`config.mk`:
```
export PLATFORM = ihp-sg13g2
export DESIGN_NAME = logic_unit_pipe_flat
export DESIGN_NICKNAME = d
export VERILOG_FILES = /design/src/rtl/logic_unit_pipe_if.sv /design/src/rtl/logic_unit_pipe.sv /design/src/flat_wrapper.sv
export SDC_FILE = /design/constraint.sdc
export NUM_CORES = 1
export LEC_CHECK = 0
export ABC_AREA = 1
export BUFFER_PORTS_ARGS = -buffer_cell sg13g2_buf_4
export CAP_MARGIN = 20
export CORE_UTILIZATION = 50
export DETAILED_ROUTE_END_ITERATION = 7
export MAX_ROUTING_LAYER = Metal4
export PLACE_DENSITY = 0.71
export SYNTH_ARGS = -nofsm -noshare
export SYNTH_HDL_FRONTEND = slang
export SYNTH_SLANG_ARGS = --single-unit
```
`constraint.sdc`:
```
create_clock -name clk -period 1.6 [get_ports clk]
set_input_delay 0.32 -clock clk [delete_from_list [all_inputs] [get_ports clk]]
set_output_delay 0.32 -clock clk [all_outputs]
set_load 0.01 [all_outputs]
```
`src/rtl/logic_unit_pipe_if.sv`:
```
// Handshake bundle for logic_unit_pipe: operand/op transfer in, flagged result out.
interface logic_unit_pipe_if #(
  parameter int WIDTH = 16
);
  logic             in_valid;
  logic             in_ready;
  logic [2:0]       op;
  logic [WIDTH-1:0] a;
  logic [WIDTH-1:0] b;
  logic             out_valid;
  logic             out_ready;
  logic [WIDTH-1:0] out_data;
  logic             out_zero;
  logic             out_ones;

  modport master (
    output in_valid, op, a, b, out_ready,
    input  in_ready, out_valid, out_data,
    input  out_zero, out_ones
  );

  modport slave (
    input  in_valid, op, a, b, out_ready,
    output in_ready, out_valid, out_data,
    output out_zero, out_ones
  );
endinterface

```
`src/rtl/logic_unit_pipe.sv`:
```
// Pipelined bitwise logic unit with 2-entry skid result buffer.
// Optional LOGIC_UNIT_STATS_EN adds a saturating accepted-op counter.
module logic_unit_pipe #(
  parameter int WIDTH = 16
`ifdef LOGIC_UNIT_STATS_EN
  ,
  parameter int CNT_W = 16
`endif
) (
  input  logic                 clk,
  input  logic                 rst,
  input  logic                 clr,
  logic_unit_pipe_if.slave     bus
`ifdef LOGIC_UNIT_STATS_EN
  ,
  output logic [CNT_W-1:0]     op_count
`endif
);

  typedef struct packed {
    logic [WIDTH-1:0] data;
    logic             zero;
    logic             ones;
  } entry_t;

  logic [1:0]       cnt;
  entry_t           head;
  entry_t           skid;
  entry_t           nxt;
  logic [WIDTH-1:0] res;
  logic             acc;
  logic             pop;

  always_comb begin
    res = '0;
    unique case (bus.op)
      3'b000: res = ~bus.a;
      3'b001: res = bus.a & bus.b;
      3'b010: res = bus.a | bus.b;
      3'b011: res = bus.a ^ bus.b;
      3'b100: res = ~(bus.a & bus.b);
      3'b101: res = ~(bus.a | bus.b);
      3'b110: res = ~(bus.a ^ bus.b);
      3'b111: res = bus.a;
    endcase
  end

  // Flags travel with the entry so the head never needs re-evaluation.
  always_comb begin
    nxt      = '0;
    nxt.data = res;
    nxt.zero = ~|res;
    nxt.ones = &res;
  end

  assign bus.in_ready  = (cnt != 2'd2);
  assign bus.out_valid = (cnt != 2'd0);
  assign bus.out_data  = head.data;
  assign bus.out_zero  = head.zero;
  assign bus.out_ones  = head.ones;

  assign acc = bus.in_valid & bus.in_ready;
  assign pop = bus.out_valid & bus.out_ready;

  always_ff @(posedge clk or posedge rst) begin
    if (rst) begin
      cnt  <= 2'd0;
      head <= '0;
      skid <= '0;
    end else if (clr) begin
      cnt <= 2'd0;
    end else begin
      unique case ({acc, pop})
        2'b10: begin
          cnt <= cnt + 2'd1;
          if (cnt == 2'd0) head <= nxt;
          else             skid <= nxt;
        end
        2'b01: begin
          cnt <= cnt - 2'd1;
          if (cnt == 2'd2) head <= skid;
        end
        2'b11: begin
          if (cnt == 2'd1) begin
            head <= nxt;
          end else begin
            head <= skid;
            skid <= nxt;
          end
        end
        default: ;
      endcase
    end
  end

`ifdef LOGIC_UNIT_STATS_EN
  always_ff @(posedge clk or posedge rst) begin
    if (rst) begin
      op_count <= '0;
    end else if (clr) begin
      op_count <= '0;
    end else if (acc && (op_count != {CNT_W{1'b1}})) begin
      op_count <= op_count + 1'b1;
    end
  end
`else
  // No statistics counter in this build.
`endif

endmodule
```
`src/flat_wrapper.sv`:
```
// flat-port wrapper written by rule: the top's interface ports become plain ports
module logic_unit_pipe_flat 
#(
  parameter int WIDTH = 16

)
  (clk, rst, clr, bus_in_valid, bus_op, bus_a, bus_b, bus_out_ready, bus_in_ready, bus_out_valid, bus_out_data, bus_out_zero, bus_out_ones);
  logic_unit_pipe_if #(.WIDTH(WIDTH)) bus_i ();
  input  logic clk;
  input  logic rst;
  input  logic clr;
  input wire logic [$bits(bus_i.in_valid)-1:0] bus_in_valid;
  input wire logic [$bits(bus_i.op)-1:0] bus_op;
  input wire logic [$bits(bus_i.a)-1:0] bus_a;
  input wire logic [$bits(bus_i.b)-1:0] bus_b;
  input wire logic [$bits(bus_i.out_ready)-1:0] bus_out_ready;
  output wire logic [$bits(bus_i.in_ready)-1:0] bus_in_ready;
  output wire logic [$bits(bus_i.out_valid)-1:0] bus_out_valid;
  output wire logic [$bits(bus_i.out_data)-1:0] bus_out_data;
  output wire logic [$bits(bus_i.out_zero)-1:0] bus_out_zero;
  output wire logic [$bits(bus_i.out_ones)-1:0] bus_out_ones;
  assign bus_i.in_valid = bus_in_valid;
  assign bus_i.op = bus_op;
  assign bus_i.a = bus_a;
  assign bus_i.b = bus_b;
  assign bus_i.out_ready = bus_out_ready;
  assign bus_in_ready = bus_i.in_ready;
  assign bus_out_valid = bus_i.out_valid;
  assign bus_out_data = bus_i.out_data;
  assign bus_out_zero = bus_i.out_zero;
  assign bus_out_ones = bus_i.out_ones;
  logic_unit_pipe #(.WIDTH(WIDTH)) u_core (.clk(clk), .rst(rst), .clr(clr), .bus(bus_i));
endmodule
```
`ihp-sg13g2_excerpts/config.mk`:
```
# Some lines of ihp-sg13g2/config.mk
# The design's config.mk overrides what is set with ?=.
export DONT_USE_CELLS += \
sg13g2_lgcp_1 \
sg13g2_sighold \
sg13g2_slgcp_1 \
sg13g2_dfrbp_2
export IO_PLACER_V ?= Metal2
export IO_PLACER_H ?= Metal3
export MIN_ROUTING_LAYER    ?= Metal2
export MAX_ROUTING_LAYER    ?= Metal5
```
`ihp-sg13g2_excerpts/tech.lef`:
```
# Some lines of ihp-sg13g2/lef/sg13g2_tech.lef
LAYER Metal1
  TYPE ROUTING ;
  DIRECTION HORIZONTAL ;
  PITCH 0.42 ;
  WIDTH 0.16 ;
END Metal1
LAYER Metal2
  TYPE ROUTING ;
  DIRECTION VERTICAL ;
  PITCH 0.48 ;
  WIDTH 0.20 ;
END Metal2
LAYER Metal3
  TYPE ROUTING ;
  DIRECTION HORIZONTAL ;
  PITCH 0.42 ;
  WIDTH 0.20 ;
END Metal3
LAYER Metal4
  TYPE ROUTING ;
  DIRECTION VERTICAL ;
  PITCH 0.48 ;
  WIDTH 0.20 ;
END Metal4
LAYER Metal5
  TYPE ROUTING ;
  DIRECTION HORIZONTAL ;
  PITCH 0.42 ;
  WIDTH 0.20 ;
END Metal5
# Some lines of ihp-sg13g2/lef/sg13g2_stdcell.lef
SITE CoreSite
  CLASS CORE ;
  SIZE 0.48 BY 3.78 ;
END CoreSite
```
`ihp-sg13g2_excerpts/setRC.tcl`:
```
# Some lines of ihp-sg13g2/setRC.tcl
# Resistance in kohm and capacitance in pF, per um of wire. Final timing uses extracted values instead.
set_layer_rc -layer Metal2 -resistance 2.53519E-03 -capacitance 1.69121E-04
set_layer_rc -layer Metal3 -resistance 1.54329E-03 -capacitance 1.82832E-04
set_layer_rc -layer Metal4 -resistance 6.31424E-04 -capacitance 1.66454E-04
set_layer_rc -layer Metal5 -resistance 6.84051E-04 -capacitance 8.57431E-05
set_wire_rc -signal -resistance 2.07259E-03 -capacitance 1.73072E-04
set_wire_rc -clock -resistance 2.48603E-03 -capacitance 1.44812E-04
```
`ihp-sg13g2_excerpts/cells.lib`:
```
/* An excerpt, not the whole library; the values are those that the flow read. Cells: for some kinds
   of gate, the type with the most instances after synthesis of the first run. Some cells of the
   worst setup path after synthesis of the first run are included. Some of that path's arcs have
   their delay table, in full. Further tables are examples, with their first few index points only.
   Everything else is left out. */
/* ihp-sg13g2/lib/sg13g2_stdcell_typ_1p20V_25C.lib */
library (sg13g2_stdcell_typ_1p20V_25C) {
  delay_model : table_lookup;
  capacitive_load_unit (1,pf);
  leakage_power_unit : "1pW";
  time_unit : "1ns";
  voltage_unit : "1V";
  nom_temperature : 25;
  nom_voltage : 1.2;
  operating_conditions (sg13g2_stdcell_typ_1p20V_25C) {
    process : 1;
    temperature : 25;
    voltage : 1.2;
  }
  power_lut_template (POWER_7x7ds1) {
    variable_1 : input_transition_time;
    variable_2 : total_output_net_capacitance;
  }
  lu_table_template (TIMING_DELAY_7x7ds1) {
    variable_1 : input_net_transition;
    variable_2 : total_output_net_capacitance;
  }
  power_lut_template (passive_POWER_7x1ds1) {
    variable_1 : input_transition_time;
  }
  cell (sg13g2_a21oi_1) {
    area : 9.072;
    cell_leakage_power : 114.477;
    pin (Y) {
      direction : "output";
      function : "!((A1*A2)+B1)";
    }
    pin (A1) {
      direction : "input";
      capacitance : 0.00301392;
    }
    pin (A2) {
      direction : "input";
      capacitance : 0.00304949;
    }
    pin (B1) {
      direction : "input";
      capacitance : 0.00287829;
    }
  }
  cell (sg13g2_buf_8) {
    area : 23.5872;
    pin (X) {
      direction : "output";
      function : "A";
      timing () {
        related_pin : "A";
        timing_sense : positive_unate;
        timing_type : combinational;
        cell_rise (TIMING_DELAY_7x7ds1) {
          index_1 ("0.0186, 0.0966, 0.174, 0.3294, 0.6408, 1.263, 2.5074");
          index_2 ("0.001, 0.1872, 0.312, 0.5184, 0.864, 1.44, 2.4");
          values ( \
            "0.0558704, 0.128711, 0.172578, 0.244419, 0.365035, 0.565099, 0.898737", \
            "0.0936785, 0.167695, 0.211413, 0.283443, 0.403843, 0.604508, 0.938082", \
            "0.118276, 0.194256, 0.23788, 0.309986, 0.430223, 0.630608, 0.964049", \
            "0.153844, 0.234287, 0.277558, 0.348997, 0.468887, 0.668695, 1.00243", \
            "0.202884, 0.292883, 0.335451, 0.406911, 0.526009, 0.725633, 1.05896", \
            "0.269509, 0.377137, 0.419155, 0.489546, 0.608051, 0.806617, 1.13888", \
            "0.359444, 0.487487, 0.536873, 0.606497, 0.725066, 0.923544, 1.25452" \
          );
        }
      }
    }
    pin (A) {
      direction : "input";
      capacitance : 0.00856578;
    }
  }
  cell (sg13g2_dfrbpq_1) {
    area : 48.9888;
    cell_leakage_power : 510.516;
    pin (Q) {
      direction : "output";
      function : "IQ";
    }
    pin (CLK) {
      direction : "input";
      capacitance : 0.00276968;
      internal_power () {
        rise_power (passive_POWER_7x1ds1) {
          index_1 ("0.0186, 0.0966, 0.174");
          values ( \
            "0.0110468, 0.0106605, 0.0106869" \
          );
        }
      }
    }
    pin (D) {
      direction : "input";
      capacitance : 0.00141962;
    }
    pin (RESET_B) {
      direction : "input";
      capacitance : 0.00508666;
    }
    ff (IQ,IQN) {
      clear : "RESET_B'";
      clocked_on : "CLK";
      next_state : "D";
    }
  }
  cell (sg13g2_inv_1) {
    area : 5.4432;
    cell_leakage_power : 63.0032;
    pin (Y) {
      direction : "output";
      function : "!(A)";
    }
    pin (A) {
      direction : "input";
      capacitance : 0.00286745;
    }
  }
  cell (sg13g2_nand2_1) {
    area : 7.2576;
    cell_leakage_power : 81.2456;
    pin (Y) {
      direction : "output";
      function : "!(A*B)";
      internal_power () {
        related_pin : "B";
        rise_power (POWER_7x7ds1) {
          index_1 ("0.0186, 0.0966, 0.174");
          index_2 ("0.001, 0.0234, 0.039");
          values ( \
            "0.00191815, 0.00206323, 0.00203896", \
            "0.00176814, 0.00192937, 0.00193448", \
            "0.00188254, 0.00186873, 0.00190522" \
          );
        }
      }
    }
    pin (A) {
      direction : "input";
      capacitance : 0.00288593;
    }
    pin (B) {
      direction : "input";
      capacitance : 0.00297812;
    }
  }
  cell (sg13g2_nand2_2) {
    area : 10.8864;
    pin (Y) {
      direction : "output";
      function : "!(A*B)";
      timing () {
        related_pin : "B";
        timing_sense : negative_unate;
        timing_type : combinational;
        cell_rise (TIMING_DELAY_7x7ds1) {
          index_1 ("0.0186, 0.0966, 0.174, 0.3294, 0.6408, 1.263, 2.5074");
          index_2 ("0.001, 0.0468, 0.078, 0.1296, 0.216, 0.36, 0.6");
          values ( \
            "0.0246127, 0.0903247, 0.133784, 0.205462, 0.325464, 0.525477, 0.858124", \
            "0.0487727, 0.133504, 0.17829, 0.250165, 0.370137, 0.570481, 0.902809", \
            "0.0611994, 0.168046, 0.21761, 0.292105, 0.412426, 0.612261, 0.945095", \
            "0.0776601, 0.22231, 0.28416, 0.370306, 0.49817, 0.700453, 1.03333", \
            "0.0970966, 0.301209, 0.384331, 0.496352, 0.649772, 0.871069, 1.21215", \
            "0.117837, 0.402762, 0.52099, 0.672913, 0.87744, 1.15228, 1.53852", \
            "0.135257, 0.528177, 0.697817, 0.918504, 1.20165, 1.57283, 2.06489" \
          );
        }
      }
    }
    pin (A) {
      direction : "input";
      capacitance : 0.00559162;
    }
    pin (B) {
      direction : "input";
      capacitance : 0.00571313;
    }
  }
  cell (sg13g2_nor2_1) {
    area : 7.2576;
    cell_leakage_power : 82.9235;
    pin (Y) {
      direction : "output";
      function : "!(A+B)";
    }
    pin (A) {
      direction : "input";
      capacitance : 0.00304068;
    }
    pin (B) {
      direction : "input";
      capacitance : 0.00291906;
    }
  }
  cell (sg13g2_nor2_2) {
    area : 10.8864;
    pin (Y) {
      direction : "output";
      function : "!(A+B)";
      timing () {
        related_pin : "A";
        timing_sense : negative_unate;
        timing_type : combinational;
        cell_rise (TIMING_DELAY_7x7ds1) {
          index_1 ("0.0186, 0.0966, 0.174, 0.3294, 0.6408, 1.263, 2.5074");
          index_2 ("0.001, 0.0234, 0.039, 0.0648, 0.108, 0.18, 0.3");
          values ( \
            "0.0393946, 0.106203, 0.15156, 0.226241, 0.351065, 0.55913, 0.905332", \
            "0.0627281, 0.136898, 0.183051, 0.258155, 0.383367, 0.591488, 0.938075", \
            "0.0745904, 0.16073, 0.209575, 0.286174, 0.411712, 0.620061, 0.966714", \
            "0.0886413, 0.198483, 0.254663, 0.338018, 0.468399, 0.678387, 1.02547", \
            "0.103554, 0.253653, 0.325128, 0.424193, 0.570256, 0.792368, 1.14477", \
            "0.12346, 0.326083, 0.422011, 0.551189, 0.728166, 0.984079, 1.36435", \
            "0.151259, 0.4223, 0.551574, 0.725507, 0.961217, 1.27751, 1.72753" \
          );
        }
      }
    }
    pin (A) {
      direction : "input";
      capacitance : 0.00580332;
    }
    pin (B) {
      direction : "input";
      capacitance : 0.00560432;
    }
  }
}
```
* Use of the excerpt's cells after synthesis of the first run *
cells by type
  cell              count  area (um2)
  nand2_1           153    1110.4
  inv_1             61     332.0
  nor2_1            53     384.7
  nand2_2           48     522.5
  a21oi_1           42     381.0
  dfrbpq_1          38     1861.6
  nor2_2            22     239.5
  buf_8             8      188.7
  other types (21)  150    1726.7
  all cells         575    6747.1

* Worst setup path after synthesis of the first run, arc by arc *
Ideal clock, no wire load.

start of the path
  kind = input-to-reg
  input arrival = 0.3200 ns

arc by arc
  cell     timing arc  transitions   input slew (ns)  fanout  load (pF)  cell delay (ns)  output arrival (ns)
  buf_16   A to X      fall to fall  0.0000           9       0.0515     0.0632           0.3832
  nor3_2   A to Y      fall to rise  0.0250           6       0.0234     0.1718           0.5551
  buf_8    A to X      rise to rise  0.1794           10      0.0569     0.1424           0.6974
  nand2_2  A to Y      rise to fall  0.0478           1       0.0055     0.0462           0.7437
  nand2_2  A to Y      fall to rise  0.0344           1       0.0057     0.0315           0.7752
  nand2_2  A to Y      rise to fall  0.0295           2       0.0084     0.0474           0.8225
  nand2_2  B to Y      fall to rise  0.0391           1       0.0058     0.0384           0.8609
  nor2b_2  A to Y      rise to fall  0.0291           2       0.0089     0.0330           0.8939
  nor2_2   A to Y      fall to rise  0.0322           1       0.0057     0.0577           0.9516
  nand2_2  A to Y      rise to fall  0.0438           1       0.0058     0.0459           0.9975
  nor2_2   A to Y      fall to rise  0.0350           1       0.0057     0.0586           1.0561
  nand2_2  A to Y      rise to fall  0.0466           2       0.0085     0.0531           1.1091
  nand2_2  A to Y      fall to rise  0.0425           1       0.0057     0.0337           1.1428
  nand2_2  A to Y      rise to fall  0.0277           1       0.0055     0.0403           1.1831
  nand2_2  A to Y      fall to rise  0.0358           1       0.0014     0.0252           1.2083

end of the path
  arrival time = 1.2083 ns
  data required time = 1.4826 ns
  setup slack = 0.2743 ns

==> key figures, run 1 <==
STA
  • Final min period: 1.37 ns
  • Max-fanout violation count: 0
  • RSZ-0062 raised after global routing: false
  • Least-Margin Pin Slew: 0.384 ns
  • Fin. max-slew vios: 0
  • Rel. slew slack: a little over four fifths
  • Setup total negative slack: 0 ns
  • Min Hold Slack: 0.301 ns
  • Finish-stage setup viols: 0
  • F_max: approximately 0.73 GHz
  • Endpoints failing hold: 0
  • Layout Skew: between 0.007 and 0.008 ns
  • Tcrit/Tclk final: 85.7%

Detailed routing
  • DR vias/cell: 5.56
  • DRT Pass-1 Iters: 4
  • Routed len/inst: 20.5 um
  • Drt initial violations: 279
  • DR DRC count: 0
  • Vias after detailed routing: between 3k and 4k
  • Antenna-violating nets left: 0
  • DRT Wirelength: 13900 um

Global routing
  • Initial antenna violation count: 0
  • First-pass GRT wire length: around 22000 um
  • Total gr overflow: 0
  • Largest net degree at the start of global routing: 9
  • Number of global-route vias before repair: 3894
  • Total global-route track usage: 11.8%

Worst setup path
  • Startpoint types: flop
  • Crit path arrival time: 1.46 ns
  • Setup slack, reg-to-reg: 0.23 ns
  • CP required: 1.69 ns
  • R2R depth: 7
  • CP Class: flop to flop
  • Worst-path fanout max: 8
  • CP Capture Type: flop

Floorplanning
  • Chip width: 151 um
  • Tap cells: 0
  • Rows: 30
  • Ports: 60
  • Die ar.: 22900 um2
  • Die Span Y: between 150 and 200 um
  • Initial core utilization: 51.4%
  • Core area: approximately 13000 um2

Clocking
  • CTS tree: done
  • Clock latency on the worst-skew pair: 0.23 ns
  • TritonCTS Buffers: 9
  • Clock Root Buffer: buf_4
  • Clk pin slew, worst setup/hold paths: 0.04 ns
  • TritonCTS Sinks: 38
  • Post-CTS sizing: 0
  • CTS Hold Bufs: 0
  • Clock H-tree levels: 3
  • Longest Clk Path Bufs: 2
  • Postcts setup bufs: 0

Run
  • Max Cap Viol: 0

Synthesis
  • Synth area leaders: dfrbpq_1 28%, nand2_1 16%, nand2_2 7.7%
  • #FFs+latches synth: 38
  • Post-Syn Area per Cell: 11.7 um2
  • Total number of yosys warnings: 1
  • Synth cell types: 29
  • Sequential share of the synthesized area: around 28%
  • Yosys top cell area share: 27.6%
  • Syn_nets: 615
  • Syn Inst Count: 575
  • Leading area contributor after synthesis: dfrbpq_1
  • Post-Syn Area: about 6700 um2

Power and ir drop
  • Pleak: about 370 nW
  • Pwr per Cell Area: 413 nW/um2
  • Max rail drop VDD: 8.94 mV

Hold path
  • Hold Crit Class: flop to flop
  • WHS Path Cells: 2

Layout
  • Final Non-Filler Cells: 680
  • Share of cells above drive strength 1: 27.8%
  • Most common cell after layout, fill and taps aside: nand2_1
  • # diodes: 0
  • Cell area after layout: slightly below 8000 um2
  • Fill cell count: 770
  • Layout Nets: 720
  • Most frequent cells in the layout: 153 x nand2_1, 70 x buf_4, 63 x inv_1
  • P&R area growth vs syn: 16.6%

Outcome
  • Run status: complete, no violations

Placed design
  • Dpl cells: ~670
  • Cell Area, Placed: 7720 um2
  • Port Buf Inserts: 59
  • Placer Congestion: 0.621
  • DP HPWL: approximately 12000 um
## cell usage after synthesis
| cell type | n |
|---|---|
| nor2b_1 | 8 |
| buf_1 | 8 |
| nor2_2 | 22 |
| buf_16 | 3 |
| nand4_1 | 1 |
| nor2b_2 | 11 |
| nand2_1 | 153 |
| a21oi_2 | 11 |
| inv_4 | 3 |
| nor4_1 | 1 |
| a22oi_1 | 16 |
| nand2_2 | 48 |
| nor2_1 | 53 |
| a21o_1 | 1 |
| xor2_1 | 3 |
| nand2b_1 | 8 |
| buf_8 | 8 |
| nor3_2 | 4 |
| xnor2_1 | 4 |
| a21oi_1 | 42 |
| inv_8 | 1 |
| nor3_1 | 1 |
| o21ai_1 | 8 |
| nand2b_2 | 4 |
| dfrbpq_1 | 38 |
| nand3_1 | 46 |
| inv_1 | 61 |
| buf_4 | 6 |
| buf_2 | 2 |
## worst max-delay path: stages, from the launching register on
cell and delay (ns):
dfrbpq_1 0.20, inv_1 0.08, nand2_1 0.10, nand2_1 0.10, a21oi_1 0.33, buf_1 0.24
a21oi_1 0.09, a22oi_1 0.10
## cells by family (layout without fill, tap and decap cells)
| family | Yosys count | count (layout) | share of synthesized area [%] |
|---|---|---|---|
| AND/OR/NAND/NOR | 360 | 360 | 46.1 |
| buffers and inverters | 92 | 197 | 12.9 |
| AO/OA/AOI/OAI | 78 | 78 | 11.9 |
| flip-flops | 38 | 38 | 27.6 |
| XOR/XNOR | 7 | 7 | 1.51 |
## path summary, 6_finish.rpt
kind                                              from                     end
worst min-delay path            u_core.bus.out_data[1]  u_core.bus.out_data[1]
worst max-delay path                     u_core.cnt[0]  u_core.bus.out_data[7]
min in group asynchronous                          rst          u_core.skid[1]
worst min register to register  u_core.bus.out_data[1]  u_core.bus.out_data[1]
worst max register to register           u_core.cnt[0]  u_core.bus.out_data[7]
max in group asynchronous                          rst          u_core.skid[6]
## layout make-up
class / count / area [um2] / share of cell area (%)
Clock buffer: 9 / 131 / 1.66
Clock inverter: 2 / 10.9 / 0.138
Multi-Input combinational cell: 445 / 4020 / 51.0
Inverter: 65 / 383 / 4.87
Timing Repair Buffer: 121 / 1460 / 18.6
Sequential cell: 38 / 1860 / 23.7
## metal layers
| metal | up-vias | global-route usage (%) | wire (um) |
|---|---|---|---|
| Metal1 | 2043 | - | - |
| Metal2 | 1680 | 21.3 | 7290 |
| Metal3 | 61 | 13.4 | 6260 |
| Metal4 | 0 | 0.0812 | 397 |
| Metal5 | - | - | 0 |
## report_power, final
part	switching, mW	internal, mW	total, mW
Combinational	0.513	0.461	0.975
Clock	0.207	0.209	0.417
Sequential	0.124	1.73	1.85
## flip-flops by register name, summed over array words and instances (netlist names)
signal and cells:
u_core.bus.out_data 16, u_core.cnt 2, u_core.skid 18, u_core.bus.out_zero 1
u_core.bus.out_ones 1
## metrics by stage
| stage | worst slack (ns) | power, mW | utilization [%] |
|---|---|---|---|
| after floorplan | 0.274 | 2.41 | - |
| after global placement | 0.0247 | 2.82 | 58.9 |
| after detailed placement | 0.0109 | 2.85 | 58.9 |
| after CTS | 0.236 | 3.27 | 60.0 |
| after global routing | 0.0618 | 3.44 | 60.0 |
| final | 0.228 | 3.25 | 60.0 |
Note: power is estimated with default switching activity, not from simulation.
==> run 2: changes to the inputs <==
--- a/config.mk
+++ b/config.mk
@@ -10,6 +10,7 @@
 export CAP_MARGIN = 20
 export CORE_UTILIZATION = 50
 export DETAILED_ROUTE_END_ITERATION = 7
+export GPL_TIMING_DRIVEN = 0
 export MAX_ROUTING_LAYER = Metal4
 export PLACE_DENSITY = 0.71
 export SYNTH_ARGS = -nofsm -noshare
==> key figures, run 2 (same netlist as run 1, synthesis figures left out) <==
Outcome
  • Run status: complete, no violations

Layout
  • P&R area growth vs syn: 19.8%
  • Area occupied by multi-input gates: 4030 um2 (+0.27%)
  • Layout Nets: 724 (+0.56%)
  • Number of flip-flops in the largest register: 18 (unchanged)
  • Utilization after layout: 61.6% (+1.7 points)
  • Reg area: 1860 um2 (unchanged)
  • Most frequent cells in the layout: 151 x nand2_1, 74 x buf_4, 63 x inv_1
  • Fill cell count: 770 (unchanged)
  • Most common cell after layout, fill and taps aside: nand2_1
  • # diodes: 0 (unchanged)
  • Most flop-heavy register: u_core.skid
  • Share of cells above drive strength 1: 29.8% (+2.0 points)

Detailed routing
  • Vias after detailed routing: 3858 (+2.0%)
  • Drt initial violations: 260 (-6.8%)
  • DR DRC count: 0 (unchanged)
  • DRT Pass-1 Iters: 4 (unchanged)
  • DRT Wirelength: 15200 um (+9.1%)
  • DR vias/cell: 5.64 (+1.4%)
  • Antenna-violating nets left: 0 (unchanged)
  • Routed len/inst: 22.2 um (+8.4%)

STA
  • Tcrit/Tclk final: 94.9% (+9.2 points)
  • Fin. max-slew vios: 0 (unchanged)
  • Least-Margin Pin Slew: 0.307 ns (-0.0772 ns)
  • Rel. slew slack: 87.8% (+3.1 points)
  • Final min period: 1.52 ns (+0.147 ns)
  • Final worst slack: 0.0814 ns (-0.147 ns)
  • Finish-stage setup viols: 0 (unchanged)
  • Min Hold Slack: 0.304 ns (+0.00329 ns)
  • Max-fanout violation count: 0 (unchanged)
  • F_max: 0.659 GHz (-9.7%)
  • Layout Skew: 0.00656 ns (-0.000931 ns)
  • RSZ-0062 raised after global routing: false
  • Endpoints failing hold: 0 (unchanged)

Worst setup path
  • Reg-to-Reg End: u_core.bus.out_data[3]
  • R2R depth: 11 (+4)
  • Startpoint types: primary input
  • Crit path arrival time: 1.62 ns (+0.16 ns)
  • CP Capture Type: flop
  • Worst-path fanout max: 8 (unchanged)
  • Setup slack, reg-to-reg: 0.15 ns (-0.08 ns)
  • CP required: 1.70 ns (about the same)
  • Worst r2r src: u_core.cnt[0]
  • CP Class: primary input to flop

Power and ir drop
  • Pwr per Cell Area: 405 nW/um2 (-1.7%)
  • Pleak: 361 nW (-2.9%)
  • Final Power: 3.28 mW (+1.0%)
  • Max rail drop VDD: 7.95 mV (-11%)

Placed design
  • DP HPWL: 12500 um (+5.9%)
  • Placer Congestion: 0.619 (-0.35%)
  • Port Buf Inserts: 56 (-5.1%)
  • DP Worst Slack: -0.500 ns (-0.511 ns)

Clocking
  • CTS tree: done
  • Clk pin slew, worst setup/hold paths: 0.04 ns (about the same)
  • TritonCTS Sinks: 38 (unchanged)
  • CTS Hold Bufs: 0 (unchanged)
  • Clock latency on the worst-skew pair: 0.22 ns (about the same)
  • Clock H-tree levels: 3 (unchanged)
  • Longest Clk Path Bufs: 2 (unchanged)
  • TritonCTS Buffers: 9 (unchanged)
  • Clock Root Buffer: buf_4

Global routing
  • Largest net degree at the start of global routing: 9 (unchanged)
  • First-pass GRT wire length: 23700 um (+5.6%)
  • Total gr overflow: 0 (unchanged)
  • Total global-route track usage: 12.8% (+1.0 points)
  • Number of global-route vias before repair: 3795 (-2.5%)
  • Initial antenna violation count: 0 (unchanged)

Hold path
  • Worst Hold Launch: u_core.bus.out_data[7]
  • WHS Path Cells: 2 (unchanged)
  • Hold Crit Class: flop to flop
  • Worst hold endpoint: u_core.bus.out_data[7]

Floorplanning
  • Core area: 13100 um2 (unchanged)
  • Rows: 30 (unchanged)
  • Die Span Y: 151 um (unchanged)
  • Chip width: 151 um (unchanged)
  • Ports: 60 (unchanged)
  • Die ar.: 22900 um2 (unchanged)
  • Tap cells: 0 (unchanged)
  • Initial core utilization: 51.4% (unchanged)

Run
  • Max Cap Viol: 0 (unchanged)
[run 2: changes by cell type in the layout (fill, tap and decap cells not counted)]
cell	delta
buf_1	-8
buf_4	+4
buf_16	+3
buf_2	+3
buf_8	+2
nand2_1	-2
nand2_2	+2
nor2_1	-1
nor2_2	+1
[run 2: final cells by class]
class                   instances  area share (%)
inverters                      65            4.73
flip-flops and latches         38            23.0
multi-input cells             445            49.8
clock inverters                 2           0.135
clock buffers                   9            1.62
repair buffers                 98            14.7
plain buffers                  27            6.04
[run 2: through the flow]
step / setup TNS (ns) / cells / instance area, um2
3_5_place_dp: -6.80 / 662 / 7790
6_report: 0 / 684 / 8090
2_1_floorplan: 0 / 575 / 6750
4_1_cts: 0 / 677 / 7990
3_3_place_gp: 0 / 631 / 7560
5_1_grt: 0 / 684 / 8090
[run 2: critical path: stages]
cell,delay [ns]
buf_16,0.05
buf_4,0.11
nor2_2,0.07
buf_4,0.09
buf_2,0.12
nand3_1,0.05
nand2_1,0.06
nor2_1,0.09
nand3_1,0.18
nor2_1,0.10
nand2_1,0.08
nor2_2,0.09
nand2_1,0.06
nand2_1,0.05
nand2_2,0.06
nand2_1,0.03
[run 2: report_power, final]
part | switching (mW) | total [mW] | internal, mW
clock | 0.210 | 0.420 | 0.210
sequential | 0.124 | 1.85 | 1.73
combinational | 0.524 | 1.01 | 0.481
total | 0.858 | 3.28 | 2.42
[run 2: worst max path at each step]
stage / from / to / slack, ns
after floorplan: bus_op[1] / u_core.bus.out_ones / 0.27
after global placement: bus_op[0] / u_core.bus.out_zero / 0.03
after detailed placement: bus_op[1] / u_core.bus.out_ones / -0.50
after CTS: bus_op[2] / u_core.bus.out_zero / 0.03
after global routing: bus_op[1] / u_core.bus.out_zero / 0.0005
final: bus_op[1] / u_core.bus.out_zero / 0.08
[run 2: layer usage]
metal | vias up | track usage, % | wire, um
Metal2 | 1695 | 23.2 | 7990
Metal1 | 2051 | - | -
Metal3 | 112 | 14.3 | 6550
Metal5 | - | - | 0
Metal4 | 0 | 0.345 | 676
[run 2: repair_timing]
| action | 4_1_cts | 5_1_grt |
|---|---|---|
| gates cloned | 0 | 0 |
| setup buffers | 4 | 7 |
| setup endpoints to repair | 11 | 12 |
| endpoints found under the hold margin | 0 | 0 |
| pin swaps | 4 | 10 |
| gates resized for setup | 12 | 11 |
